## src/rtl/shift_arbiter.sv

```systemverilog
// Round-robin arbiter and sequencer for the shared shifter: grants A or B, issues one operation,
// waits LAT cycles, then returns the captured result to the owning requester.
module shift_arbiter #(
    parameter int unsigned LAT = 1
) (
    input  logic        clk,
    input  logic        rst_n,
    input  logic        a_valid,
    output logic        a_ready,
    input  logic [31:0] a_x,
    input  logic [4:0]  a_s,
    input  logic        a_left,
    input  logic        a_log,
    input  logic        b_valid,
    output logic        b_ready,
    input  logic [31:0] b_x,
    input  logic [4:0]  b_s,
    input  logic        b_left,
    input  logic        b_log,
    output logic        a_rvalid,
    input  logic        a_rready,
    output logic        b_rvalid,
    input  logic        b_rready,
    output logic [31:0] r_data,
    output logic        sh_en,
    output logic [31:0] sh_x,
    output logic [4:0]  sh_s,
    output logic        sh_left,
    output logic        sh_log,
    input  logic [31:0] sh_z,
    output logic        busy
);

    typedef enum logic [1:0] {StIdle, StIssue, StWait, StResp} state_e;

    state_e     state_q;
    logic       owner_q;  // 0 = A, 1 = B
    logic       last_q;   // 0 = A, 1 = B
    logic [2:0] cnt_q;
    logic       idle;
    logic       gnt_a;
    logic       gnt_b;

    assign idle = (state_q == StIdle);

    // On a tie the requester that was not granted last wins; gated by reset so every
    // output reads 0 while reset is held.
    assign gnt_a = rst_n & idle & a_valid & (~b_valid | last_q);
    assign gnt_b = rst_n & idle & b_valid & (~a_valid | ~last_q);

    assign a_ready = gnt_a;
    assign b_ready = gnt_b;
    assign busy    = ~idle;

    always_ff @(posedge clk or negedge rst_n) begin
        if (!rst_n) begin
            state_q  <= StIdle;
            owner_q  <= 1'b0;
            last_q   <= 1'b1;
            cnt_q    <= 3'd0;
            sh_en    <= 1'b0;
            sh_x     <= 32'd0;
            sh_s     <= 5'd0;
            sh_left  <= 1'b0;
            sh_log   <= 1'b0;
            r_data   <= 32'd0;
            a_rvalid <= 1'b0;
            b_rvalid <= 1'b0;
        end else begin
            sh_en <= 1'b0;
            case (state_q)
                StIdle: begin
                    if (gnt_a || gnt_b) begin
                        state_q <= StIssue;
                        owner_q <= gnt_b;
                        last_q  <= gnt_b;
                        sh_en   <= 1'b1;
                        sh_x    <= gnt_b ? b_x    : a_x;
                        sh_s    <= gnt_b ? b_s    : a_s;
                        sh_left <= gnt_b ? b_left : a_left;
                        sh_log  <= gnt_b ? b_log  : a_log;
                    end
                end
                StIssue: begin
                    state_q <= StWait;
                    cnt_q   <= 3'(LAT);
                end
                StWait: begin
                    cnt_q <= cnt_q - 3'd1;
                    // Final wait cycle: the shifter result is valid now.
                    if (cnt_q == 3'd1) begin
                        state_q  <= StResp;
                        r_data   <= sh_z;
                        a_rvalid <= ~owner_q;
                        b_rvalid <= owner_q;
                    end
                end
                StResp: begin
                    if (owner_q ? b_rready : a_rready) begin
                        state_q  <= StIdle;
                        a_rvalid <= 1'b0;
                        b_rvalid <= 1'b0;
                    end
                end
                default: state_q <= StIdle;
            endcase
        end
    end

endmodule

```

## config.mk

```make
export PLATFORM = ihp-sg13g2
export DESIGN_NAME = shift_arbiter
export DESIGN_NICKNAME = d
export VERILOG_FILES = /design/src/rtl/shift_arbiter.sv
export SDC_FILE = /design/constraint.sdc
export NUM_CORES = 1
export LEC_CHECK = 0
export ABC_AREA = 1
export BUFFER_PORTS_ARGS = -buffer_cell sg13g2_buf_4
export CAP_MARGIN = 5
export CORE_ASPECT_RATIO = 1.4
export CORE_MARGIN = 22
export CORE_UTILIZATION = 45
export DETAILED_ROUTE_END_ITERATION = 6
export GPL_ROUTABILITY_DRIVEN = 0
export MAX_ROUTING_LAYER = Metal4
export PLACE_DENSITY = 0.78
export SYNTH_ARGS = -nofsm -noshare
export SYNTH_HDL_FRONTEND = slang
export SYNTH_SLANG_ARGS = --single-unit
```

## constraint.sdc

```tcl
create_clock -name clk -period 2.17 [get_ports clk]
set_clock_uncertainty 0.2 [all_clocks]
set_input_delay 0.217 -clock clk [delete_from_list [all_inputs] [get_ports clk]]
set_output_delay 0.217 -clock clk [all_outputs]
set_load 0.05 [all_outputs]
```

# Word level (Yosys, flattened, before mapping)
# Cells that the tools add are included.
[totals]
reg_bits = 81
inputBits = 116
output_inout_bits = 77
elab_cells = 57
[classes]
addsub = 1
n_eq_ne = 7
muxes = 17
bitwise = 12
reduce_logical = 8
[ops]
columns = ["op", "count"]
rows = [
  ["32-bit two-way mux", 1],
  ["1-bit two-way mux", 8],
  ["2-bit one-hot mux with 4 select lines", 1],
  ["2-bit two-way mux", 3],
  ["3-bit one-hot mux with 2 select lines", 1],
  ["3-bit AND reduction", 2],
  ["1-bit AND", 5],
  ["5-bit two-way mux", 1],
  ["1-bit inverter", 5],
  ["2-bit equality test, second input constant", 2],
  ["2-bit inequality test, second input constant", 2],
  ["1-bit one-hot mux with 2 select lines", 2],
  ["2-bit AND reduction", 2],
  ["2-bit nonzero test", 2],
  ["3-bit by 1-bit equality test with 1-bit output, second input constant", 1],
  ["3-bit by 1-bit subtractor with 3-bit output, second input constant", 1],
  ["2-bit by 1-bit equality test with 1-bit output, second input constant", 1],
  ["2-bit logical NOT", 1],
  ["2-bit by 1-bit inequality test with 1-bit output, second input constant", 1],
  ["1-bit OR", 2],
  ["1-bit logical OR", 1],
]

# Longest topological paths before layout
# Gate-level depths: netlist of run 1.
[logic_depth]
depth_word = 7
depth_mapped = 8
ltp_nobuf = 7

# Worst setup path before layout of run 1
# Ideal clock, no wire load.
[synth_path]
path_kind = "input port to flip-flop"
startpoint = "input rst_n"
endpoint = "register sh_x[10]"
arrival_ps = 1068
path_slack_ps = 784
stages = 8
n_path_buf = 2
cell_sequence = "inv_1 > nor3_2 > nand2_1 > buf_2 > inv_2 > buf_2 > a21oi_1 > nand2_1"
[synth_via]
elab_chain_cells = 5
word_cells_on_any_way = 8
[synth_rtl]
columns = ["element", "line_no", "source"]
rows = [
  ["start, declared", "7", "input logic rst_n,"],
  ["1-bit AND * (3 in series)", "49", "assign gnt_b = rst_n & idle & b_valid & (~a_valid | ~last_q);"],
  ["net b_ready", "15", "output logic b_ready,"],
  ["1-bit logical OR", "73", "if (gnt_a || gnt_b) begin"],
  ["2-bit AND reduction (no line)", "--", ""],
  ["end signal, assigned", "78", "sh_x <= gnt_b ? b_x : a_x;"],
  ["end, declared", "26", "output logic [31:0] sh_x,"],
]
# Mark *: on every way through the listed nets, which the timed path passes. The rest lies on a longest branch.
# A chain may end at the register's enable or synchronous reset.

# Final worst setup path of run 1
[layout_path]
startpoint = "input rst_n"
endpoint = "register sh_x[6]"
[layout_via]
elab_chain_cells = 5
word_cells_on_any_way = 8
[layout_rtl]
columns = ["element", "line_no"]
rows = [
  ["1-bit AND *", "48, 49"],
  ["1-bit AND, on equally long branches (2 in series)", "48, 49"],
  ["1-bit logical OR", "73"],
  ["2-bit AND reduction (no line)", "--"],
]
# Mark *: on every way between the ends. The rest lies on a longest branch, timed or not.

==> out/metrics.yaml, run 1 <==
status:
  status: "complete, but fails checks"
  violations: "max-fanout violations"
cells_and_area:
  diodes: 0
  fill_cells: 427
  drive_gt1_frac: 0.296
  final_cell_mix: "buf_4 (192), nand2_1 (100), dlygate4sd3_1 (98), dfrbpq_1 (81), inv_1 (63)"
  seq_area_sq_um: 3970
  final_common_cell: "buf_4"
  area_delta_synth_final_pct: 80.9
  multi_input_area_sq_um: 2260
  finalNetCount: 830
worst_setup_path:
  crit_path_max_fanout: 8
  worst_path_max_delay_cell: "dlygate4sd3_1"
  cp-start-kind: "input pin"
  r2r-end: "sh_x[6]$_DFFE_PN0P_"
  crit_buf_inv: 6
  required_ns: 2.15
  arrival_ns: 2.00
  path_delay_family: "buffers and inverters"
  cp_cell_sequence: "dlygate4sd3_1, buf_4, inv_1, nor3_2, nand2_2, buf_1, buf_1, nor2b_1, a21oi_1, dlygate4sd3_1, nand2_1"
  r2r_slack_ns: 0.34
  crit_path_end_kind: "flip-flop"
  slowest_delay_ns: 0.39
  crit_type: "in -> reg"
  reg2reg_from: "state_q[0]$_DFFE_PN0P_"
  r2r_cells: 8
clock_tree:
  cts_root_buffer: "buf_8"
  clk_path_buf_depth: 2
  path_clk_slew_ns: 0.03
  clock-sinks: 81
  htree_levels: 4
  tritoncts: "built"
  cts_buffers: 17
  insertion_delay_ns: 0.29
detailed_routing:
  drt-wirelength-per-cell_um: 31.6
  viasPerCell: 5.58
  drc: 0
  wl_metal3_um: 8610
  wl_metal2_um: 12900
  vias: 4056
  wl_metal4_um: 1450
  antenna_left: 0
  drt_iter0_markers: 280
  drt-total-wl_um: 23000
  dr.pass1.iters: 5
floorplan:
  ios: 193
  dieArea_sq_um: 27500
  tap_cells: 0
  num_rows: 37
  die_x_um: 147
  die_height_um: 188
  core_sq_um: 14300
  start_util: 0.464
synthesis:
  synth.distinct_cells: 19
  ys_seq_area_frac: 0.598
  synth_area_sq_um: 6640
  synth_xor_area_frac: 0
  synth.top_cells.by_area: "dfrbpq_1 (60%), nand2_1 (11%), mux2_1 (8.8%)"
  syn-instance-count: 383
  yosys.area_share.simple: 0.209
  synthMuxAreaShare: 0.0875
  synth_fp_nets: 499
  synth_compound_area_frac: 0.0443
  ys_ff_latch: 81
  synth_top_cell_area_share: 0.598
  synth_warnings: 1
  yosys.area.top_type: "dfrbpq_1"
  postSynthAreaPerCell_sq_um: 17.3
  synth_comb_area_leader: "simple AND/OR/NAND/NOR gates"
sta:
  hold_slack_ns: 0.0276
  finalHoldViolCount: 0
  fanout_violations: 1
  min_period_ns: 2.02
  finalCritPeriodShare: 0.932
  rsz0062_at_grt: "false"
  setup_viol: 0
  drv_slew: 0
  tns_ns: 0
  max_slew_margin: 0.892
  max_freq_mhz: 494
  tightestPinTransition_ns: 0.271
pwr:
  vdd_drop_max_mv: 9.44
  clock_power_share: 0.206
  p_switching_w: 0.00263
  p_leak_nw: 301
  intPower_w: 0.00538
  power_w: 0.00801
  seqPwrFrac: 0.410
  powerDensity_nw_per_um2: 667
  pwr-share-comb: 0.384
  p_sw_frac: 0.328
min_path:
  hold_end: "sh_x[19]$_DFFE_PN0P_"
  hp-start: "b_x[19]"
  hold_depth: 5
  worstHoldPathType: "in -> reg"
grt:
  grt_max_degree: 17
  grt.overflow.total: 0
  grt_pass1_wl_um: 34200
  grt_usage: 0.161
  antenna_found_initial: 0
  grt_pass1_vias: 4131
run:
  maxCapViolCount: 0
place:
  dp_hpwl_um: 15300
  port_buffers: 192
how the worst max path moves through the flow:
| stage | start | to | slack (ns) | cells after the start |
|---|---|---|---|---|
| 6_report | rst_n | sh_x[6]$_DFFE_PN0P_ | 0.15 | 11 |
| 5_1_grt | rst_n | sh_x[6]$_DFFE_PN0P_ | 0.05 | 11 |
| 4_1_cts | rst_n | b_ready | 0.04 | 8 |
| 3_5_place_dp | rst_n | sh_x[12]$_DFFE_PN0P_ | 0.35 | 10 |
| 3_3_place_gp | rst_n | sh_x[24]$_DFFE_PN0P_ | 0.51 | 10 |
| 2_1_floorplan | rst_n | sh_x[10]$_DFFE_PN0P_ | 0.78 | 8 |
metal layers:
layer,share of wire,track usage
Metal5,0,-
Metal4,0.063,0.00895
Metal3,0.38,0.149
Metal2,0.56,0.328
power groups by stage:
stage | clock (W) | sequential (W) | combinational, W
after floorplan | 0 | 0.00423 | 0.000686
after global placement | 0 | 0.00325 | 0.00284
after detailed placement | 0 | 0.00326 | 0.00286
after CTS | 0.00164 | 0.00326 | 0.00302
after global routing | 0.00172 | 0.00334 | 0.00323
final | 0.00165 | 0.00328 | 0.00307
logic make-up (layout without fill, tap and decap cells):
| kind of cell | Yosys count | in the layout |
|---|---|---|
| and+or+nand+nor | 172 | 172 |
| DFF | 81 | 81 |
| muxes | 32 | 32 |
| buffers and inverters | 66 | 410 |
| AOI/OAI and AO/OA | 32 | 32 |
cell type report:
class | count | share of cell area
Sequential cell | 81 | 0.331
Timing Repair Buffer | 329 | 0.389
Clock inverter | 15 | 0.00680
Inverter | 49 | 0.0224
Clock buffer | 17 | 0.0624
Multi-Input combinational cell | 236 | 0.189
stage by stage:
| stage | utilization | instances | area [sq um] | worst slack (ns) |
|---|---|---|---|---|
| 2_1_floorplan | - | 383 | 6640 | 0.784 |
| 3_3_place_gp | 0.669 | 597 | 9570 | 0.508 |
| 3_5_place_dp | 0.669 | 597 | 9570 | 0.349 |
| 4_1_cts | 0.839 | 727 | 12000 | 0.0404 |
| 5_1_grt | 0.839 | 727 | 12000 | 0.0507 |
| 6_report | 0.839 | 727 | 12000 | 0.147 |
timing repair:
item / CTS / global route
endpoints found under the setup margin: 0 / 5
resized for setup: 0 / 1
setup buffers: 0 / 0
hold buffers: 98 / 0
endpoints found under the hold margin: 73 / 0
state kept, by name (all words and copies together) (netlist names):
name,count
sh_left,1
last_q,1
r_data,32
owner_q,1
sh_log,1
state_q,2
sh_x,32
sh_s,5
sh_en,1
a_rvalid,1
b_rvalid,1
cnt_q,3
worst min-delay path, cell delays in order:
cell and delay (ns):
buf_4 0.06, inv_1 0.03, nand3_1 0.07, nand3_1 0.06
nand2_1 0.05
synthesized netlist by cell type (all sizes together):
cell type / count
nand2: 103
mux2: 32
nand3: 37
and2: 1
o21ai: 6
a21o: 1
nand2b: 2
inv: 49
a21oi: 25
nor2b: 22
dfrbpq: 81
nand3b: 1
buf: 17
nor3: 2
nor2: 4
No activity file was read; power rests on OpenSTA's default activity.
==> run 2, diff against run 1 <==
Settings changed: CELL_PAD_IN_SITES_DETAIL_PLACEMENT set to 2, CELL_PAD_IN_SITES_GLOBAL_PLACEMENT set to 2, CORE_UTILIZATION 45 to 31, PLACE_DENSITY 0.78 to unset, PLACE_DENSITY_LB_ADDON set to 0.1, SLEW_MARGIN set to 0.
==> run 2 against run 1 <==
  * The flow still finishes with violations (max-fanout violations)
  * Global-route usage decreased by 3.5 points
  * Cell area hardly changed
  * Via count down 8.0%
  * Setup slack improved by 0.056 ns
  * Highest routed layer unchanged
  * Utilization decreased by 27 points
  * Non-clock buffer count stayed put
  * Cell count did not move
  * Hold slack lost 0.018 ns
  * Fmax increased by 2.9%
  * Sequential power hardly changed
  * Clock-buffer cell count stayed put
  * Register-to-register slack lost 0.14 ns
==> out/metrics.yaml, run 2 (same netlist as run 1, synthesis figures left out) <==
status:
  status: "complete, but fails checks"
  violations: "max-fanout violations"
clock_tree:
  clock-sinks: 81
  insertion_delay_ns: 0.29
  clk_path_buf_depth: 2
  path_clk_slew_ns: 0.03
  tritoncts: "built"
  htree_levels: 4
  cts_root_buffer: "buf_8"
  cts_buffers: 17
run:
  maxCapViolCount: 0
detailed_routing:
  drt-total-wl_um: 23900
  vias: 3733
  dr.pass1.iters: 4
  drt-wirelength-per-cell_um: 32.9
  viasPerCell: 5.13
  drc: 0
  antenna_left: 0
  drt_iter0_markers: 138
cells_and_area:
  fin_area_sq_um: 12000
  area_delta_synth_final_pct: 80.9
  drive_gt1_frac: 0.297
  final_util: 0.572
  multi_input_area_sq_um: 2260
  instances_no_fill: 727
  seq_area_sq_um: 3970
  fill_cells: 1188
  reg.largest.list: "r_data x32, sh_x x32, sh_s x5"
  finalNetCount: 830
  final_common_cell: "buf_4"
  diodes: 0
  final_cell_mix: "buf_4 (194), nand2_1 (100), dlygate4sd3_1 (97), dfrbpq_1 (81), inv_1 (63)"
place:
  port_buffers: 192
  place_area_sq_um: 9590
  dp_hpwl_um: 16400
  dp.cells: 598
sta:
  max_freq_mhz: 508
  tightestPinTransition_ns: 0.268
  fanout_violations: 1
  min_period_ns: 1.97
  drv_slew: 0
  finalHoldViolCount: 0
  tns_ns: 0
  rsz0062_at_grt: "false"
  setup_viol: 0
  max_slew_margin: 0.893
  finalCritPeriodShare: 0.906
min_path:
  hold_depth: 5
  hold_end: "sh_x[17]$_DFFE_PN0P_"
  worstHoldPathType: "in -> reg"
  hp-start: "b_x[17]"
floorplan:
  ios: 193
  dieArea_sq_um: 36400
  die_x_um: 168
  die_height_um: 217
  core_sq_um: 21000
  tap_cells: 0
  start_util: 0.316
  num_rows: 45
grt:
  grt.overflow.total: 0
  grt_pass1_wl_um: 35900
  grt_usage: 0.126
  antenna_found_initial: 0
  grt_pass1_vias: 4347
  grt_max_degree: 17
worst_setup_path:
  cp_cell_sequence: "nor3_2, nand2_2, buf_1, buf_1, buf_1, nor2b_1, a21oi_1, dlygate4sd3_1, nand2_1"
  reg2reg_from: "state_q[1]$_DFFE_PN0P_"
  r2r-end: "sh_log$_DFFE_PN0P_"
  crit_top_cell: "buf_1"
  crit_path_end_kind: "flip-flop"
  worst_path_max_delay_cell: "dlygate4sd3_1"
  arrival_ns: 1.95
  crit_path_max_fanout: 8
  cp-start-kind: "flip-flop"
  required_ns: 2.15
  crit_type: "reg -> reg"
  r2r_slack_ns: 0.20
  r2r_cells: 9
  slowest_delay_ns: 0.39
pwr:
  powerDensity_nw_per_um2: 666
  vdd_drop_max_mv: 33.0
  p_leak_nw: 682
## run 2: area by class of cell
class	instances	share of cell area
Sequential cell	81	0.331
Inverter	49	0.0224
Timing Repair Buffer	329	0.389
Multi-Input combinational cell	236	0.188
Clock inverter	15	0.00680
Clock buffer	17	0.0624
## run 2: through the flow
stage	worst slack, ns	total power, W	hold WS (ns)
2_1_floorplan	0.784	0.00492	0.0715
3_3_place_gp	0.543	0.00611	0.0848
3_5_place_dp	0.378	0.00616	0.0906
4_1_cts	0.170	0.00799	0.00156
5_1_grt	0.0675	0.00834	0.00661
6_report	0.203	0.00799	0.00964
## run 2: worst max-delay path by stage
| stage | startpoint | end | slack, ns | depth (start not counted) |
|---|---|---|---|---|
| finish | state_q[1]$_DFFE_PN0P_ | sh_log$_DFFE_PN0P_ | 0.20 | 9 |
| global route | state_q[0]$_DFFE_PN0P_ | sh_x[4]$_DFFE_PN0P_ | 0.07 | 9 |
| CTS | state_q[0]$_DFFE_PN0P_ | sh_x[0]$_DFFE_PN0P_ | 0.17 | 8 |
| detailed placement | rst_n | sh_x[19]$_DFFE_PN0P_ | 0.38 | 10 |
| global placement | rst_n | r_data[13]$_DFFE_PN0P_ | 0.54 | 5 |
| floorplan | rst_n | sh_x[10]$_DFFE_PN0P_ | 0.78 | 8 |
## run 2: power by group
| group | internal (W) | total, W | switching [W] |
|---|---|---|---|
| Sequential | 0.00300 | 0.00329 | 0.000290 |
| Clock | 0.00112 | 0.00164 | 0.000519 |
| Combinational | 0.00127 | 0.00306 | 0.00180 |
## run 2: per-layer routing
| metal | wire [um] | vias to the layer above | global-route usage |
|---|---|---|---|
| Metal5 | 0 | - | - |
| Metal1 | - | 1960 | - |
| Metal3 | 10400 | 27 | 0.136 |
| Metal2 | 13400 | 1746 | 0.239 |
| Metal4 | 189 | 0 | 0 |
## run 2: critical path, delay by kind of cell, from the launching register on
family                 cells  cell delay, ns
AO/OA/AOI/OAI              1            0.05
buffers and inverters      4            0.91
flip-flops                 1            0.21
AND/OR/NAND/NOR            4            0.50
## run 2: timing repair
| action | CTS | global route |
|---|---|---|
| setup endpoints to repair | 0 | 1 |
| gates resized for setup | 0 | 1 |
| hold buffers | 97 | 0 |
| setup buffers | 0 | 0 |
| hold endpoints to repair | 71 | 0 |
==> run 3, diff against run 2 <==
Settings changed: ABC_AREA 1 to unset, CORE_UTILIZATION 31 to 32.
==> run 3 against run 2 <==
  * The run still ends with max-fanout violations unresolved
  * Cell area fell by 1.7%
  * Sequential share of layout area increased by 0.57 points
  * Area after synthesis decreased by 5.9%
  * Flip-flop and latch count stayed put
  * Cell count decreased by 8.4%
  * Die area shrank 6.8%
  * Via count down 1.8%
  * Global-route usage up 1.4 points
  * Clock-buffer cell count stayed put
  * Critical path depth is the same
  * Utilization increased by 4.5 points
  * Power rose by 7.2%
  * Largest cell class unchanged
  * Highest routed layer unchanged
==> out/metrics.yaml, run 3 <==
synthesis:
  postSynthAreaPerCell_sq_um: 20.3
  synth_top_cell_area_share: 0.636
  ys_seq_area_frac: 0.636
  yosys.area.top_type: "dfrbpq_1"
  syn-instance-count: 307
  ys_top_cells_by_count: "dfrbpq_1 (81), inv_1 (43), a22oi_1 (39)"
  ys_ff_latch: 81
  synth.distinct_cells: 25
  synth.top_cells.by_area: "dfrbpq_1 (64%), mux2_1 (9.9%), a22oi_1 (6.8%)"
  yosysMostFrequentCell: "dfrbpq_1"
  synth_warnings: 1
  ys.flop_type: "dfrbpq_1"
  synth_area_sq_um: 6240
  synth_fp_nets: 423
worst_setup_path:
  arrival_ns: 1.99
  cp_cell_sequence: "dlygate4sd3_1, buf_4, nand4_1, inv_2, buf_2, buf_1, a22oi_1, dlygate4sd3_1, o21ai_1"
  reg2reg_from: "state_q[0]$_DFFE_PN0P_"
  r2r-end: "sh_x[6]$_DFFE_PN0P_"
  crit_top_cell: "dlygate4sd3_1"
  r2r_cells: 8
  required_ns: 2.12
  crit_buf_inv: 6
  worst_path_max_delay_cell: "dlygate4sd3_1"
  cp-start-kind: "input pin"
  crit_type: "in -> reg"
  crit_path_max_fanout: 8
  r2r_slack_ns: 0.16
  crit_path_end: "sh_x[6]$_DFFE_PN0P_"
  crit_path_end_kind: "flip-flop"
  path_delay_family: "buffers and inverters"
  slowest_delay_ns: 0.42
  cp.depth: 9
  critical_path.startpoint: "rst_n"
floorplan:
  ios: 193
  start_util: 0.327
  die_x_um: 162
  num_rows: 43
  die_height_um: 209
  dieArea_sq_um: 33900
  core_sq_um: 19100
  tap_cells: 0
grt:
  grt_busiest_layer: "Metal2"
  metal2_usage: 0.284
  use_metal4: 0.00302
  antenna_found_initial: 0
  grt_max_degree: 17
  grt_util_metal3: 0.135
  grt.overflow.total: 0
  grt_usage: 0.140
  grt_pass1_vias: 4082
  grt_pass1_wl_um: 36600
cells_and_area:
  diodes: 0
  finalNetCount: 769
  fin_area_sq_um: 11800
  seq_area_sq_um: 3970
  final_cell_mix: "buf_4 (192), dlygate4sd3_1 (111), dfrbpq_1 (81), inv_1 (58), buf_1 (42)"
  multi_input_area_sq_um: 1840
  fill_cells: 1027
  area_delta_synth_final_pct: 89.0
  drive_gt1_frac: 0.321
  reg.largest.list: "r_data x32, sh_x x32, sh_s x5"
  final_util: 0.617
  final_common_cell: "buf_4"
detailed_routing:
  drt-total-wl_um: 25200
  wl_metal4_um: 672
  drt_iter0_markers: 153
  drt-wirelength-per-cell_um: 37.9
  antenna_left: 0
  vias: 3664
  wl_metal3_um: 9760
  viasPerCell: 5.50
  drc: 0
  dr.pass1.iters: 4
  wl_metal2_um: 14800
clock_tree:
  tritoncts: "built"
  cts_buffers: 17
  insertion_delay_ns: 0.29
  path_clk_slew_ns: 0.03
  clk_path_buf_depth: 2
  postCtsSetupRepairBufs: 0
  cts_root_buffer: "buf_8"
  clock-sinks: 81
  htree_levels: 4
pwr:
  powerDensity_nw_per_um2: 726
  vdd_drop_max_mv: 9.25
  p_sw_frac: 0.334
  intPower_w: 0.00570
  seqPwrFrac: 0.394
  clock_power_share: 0.193
  p_switching_w: 0.00286
  pwr-share-comb: 0.413
  p_leak_nw: 583
  power_w: 0.00857
sta:
  rsz0062_at_grt: "false"
  fanout_violations: 1
  tightestPinTransition_ns: 0.259
  setup_viol: 0
  drv_slew: 0
  finalHoldViolCount: 0
  min_period_ns: 2.04
  finalCritPeriodShare: 0.939
  tns_ns: 0
  max_freq_mhz: 491
  max_slew_margin: 0.897
place:
  dp_hpwl_um: 16000
  place_area_sq_um: 9160
  port_buffers: 192
min_path:
  worstHoldPathType: "reg -> reg"
run:
  maxCapViolCount: 0
status:
  status: "complete, but fails checks"
  violations: "max-fanout violations"
## run 3: changes by cell type after synthesis, moves of 3 or more
cell / change
a22oi_1: +39
buf_1: -3
nand3_1: -32
nor2b_1: -20
a21oi_1: -6
buf_4: +4
inv_1: -5
o21ai_1: +22
nand2_1: -82
## run 3: worst reg2reg max path: stages, from the launching register on
cell           delay, ns
dfrbpq_1            0.25
nor2_2              0.10
nand4_1             0.22
inv_2               0.15
buf_2               0.16
buf_1               0.20
a22oi_1             0.11
dlygate4sd3_1       0.42
o21ai_1             0.06
## run 3: kinds of logic (layout without fill, tap and decap cells)
| kind of cell | count (synthesis) | in the layout | synth area share |
|---|---|---|---|
| AO/OA/AOI/OAI | 87 | 87 | 0.138 |
| flip-flops | 81 | 81 | 0.636 |
| buffers and inverters | 64 | 423 | 0.0698 |
| AND/OR/NAND/NOR | 40 | 40 | 0.0552 |
| multiplexers | 34 | 34 | 0.0988 |
| XOR/XNOR | 1 | 1 | 0.00233 |
## run 3: power groups by stage
stage                     Clock [W]  Combinational (W)  Sequential [W]
after global routing        0.00173            0.00370         0.00344
after detailed placement          0            0.00308         0.00334
final                       0.00165            0.00353         0.00338
after floorplan                   0           0.000758         0.00436
after CTS                   0.00165            0.00344         0.00334
after global placement            0            0.00304         0.00333
## run 3: metrics by stage
| stage | setup WS, ns | instances | hold slack (ns) |
|---|---|---|---|
| detailed placement | 0.477 | 523 | 0.0925 |
| finish | 0.132 | 666 | 0.0932 |
| CTS | 0.147 | 666 | 0.101 |
| global route | 0.00696 | 666 | 0.121 |
| floorplan | 0.893 | 307 | 0.0856 |
| global placement | 0.520 | 523 | 0.0829 |
## run 3: worst min path at each step
stage | from | to | depth (start not counted)
CTS | a_rvalid$_DFFE_PN0P_ | a_rvalid$_DFFE_PN0P_ | 2
global route | a_rvalid$_DFFE_PN0P_ | a_rvalid$_DFFE_PN0P_ | 2
global placement | b_rvalid$_DFFE_PN0P_ | b_rvalid$_DFFE_PN0P_ | 2
detailed placement | sh_x[20]$_DFFE_PN0P_ | sh_x[20]$_DFFE_PN0P_ | 2
finish | a_rvalid$_DFFE_PN0P_ | a_rvalid$_DFFE_PN0P_ | 2
floorplan | last_q$_DFFE_PN1P_ | last_q$_DFFE_PN1P_ | 2
## run 3: timing repair
action	CTS	global route
endpoints found under the setup margin	0	6
hold buffers	111	0
resized for setup	0	1
endpoints found under the hold margin	73	0
## run 3: layer usage
| metal | up-vias | share of wire |
|---|---|---|
| Metal1 | 1828 | - |
| Metal2 | 1775 | 0.59 |
| Metal3 | 61 | 0.39 |
| Metal4 | 0 | 0.027 |
| Metal5 | - | 0 |
## run 3: final cells by class
type | count | share of cell area
Timing Repair Buffer | 347 | 0.417
Sequential cell | 81 | 0.336
Multi-Input combinational cell | 162 | 0.156
Clock buffer | 17 | 0.0635
Inverter | 44 | 0.0204
Clock inverter | 15 | 0.00692
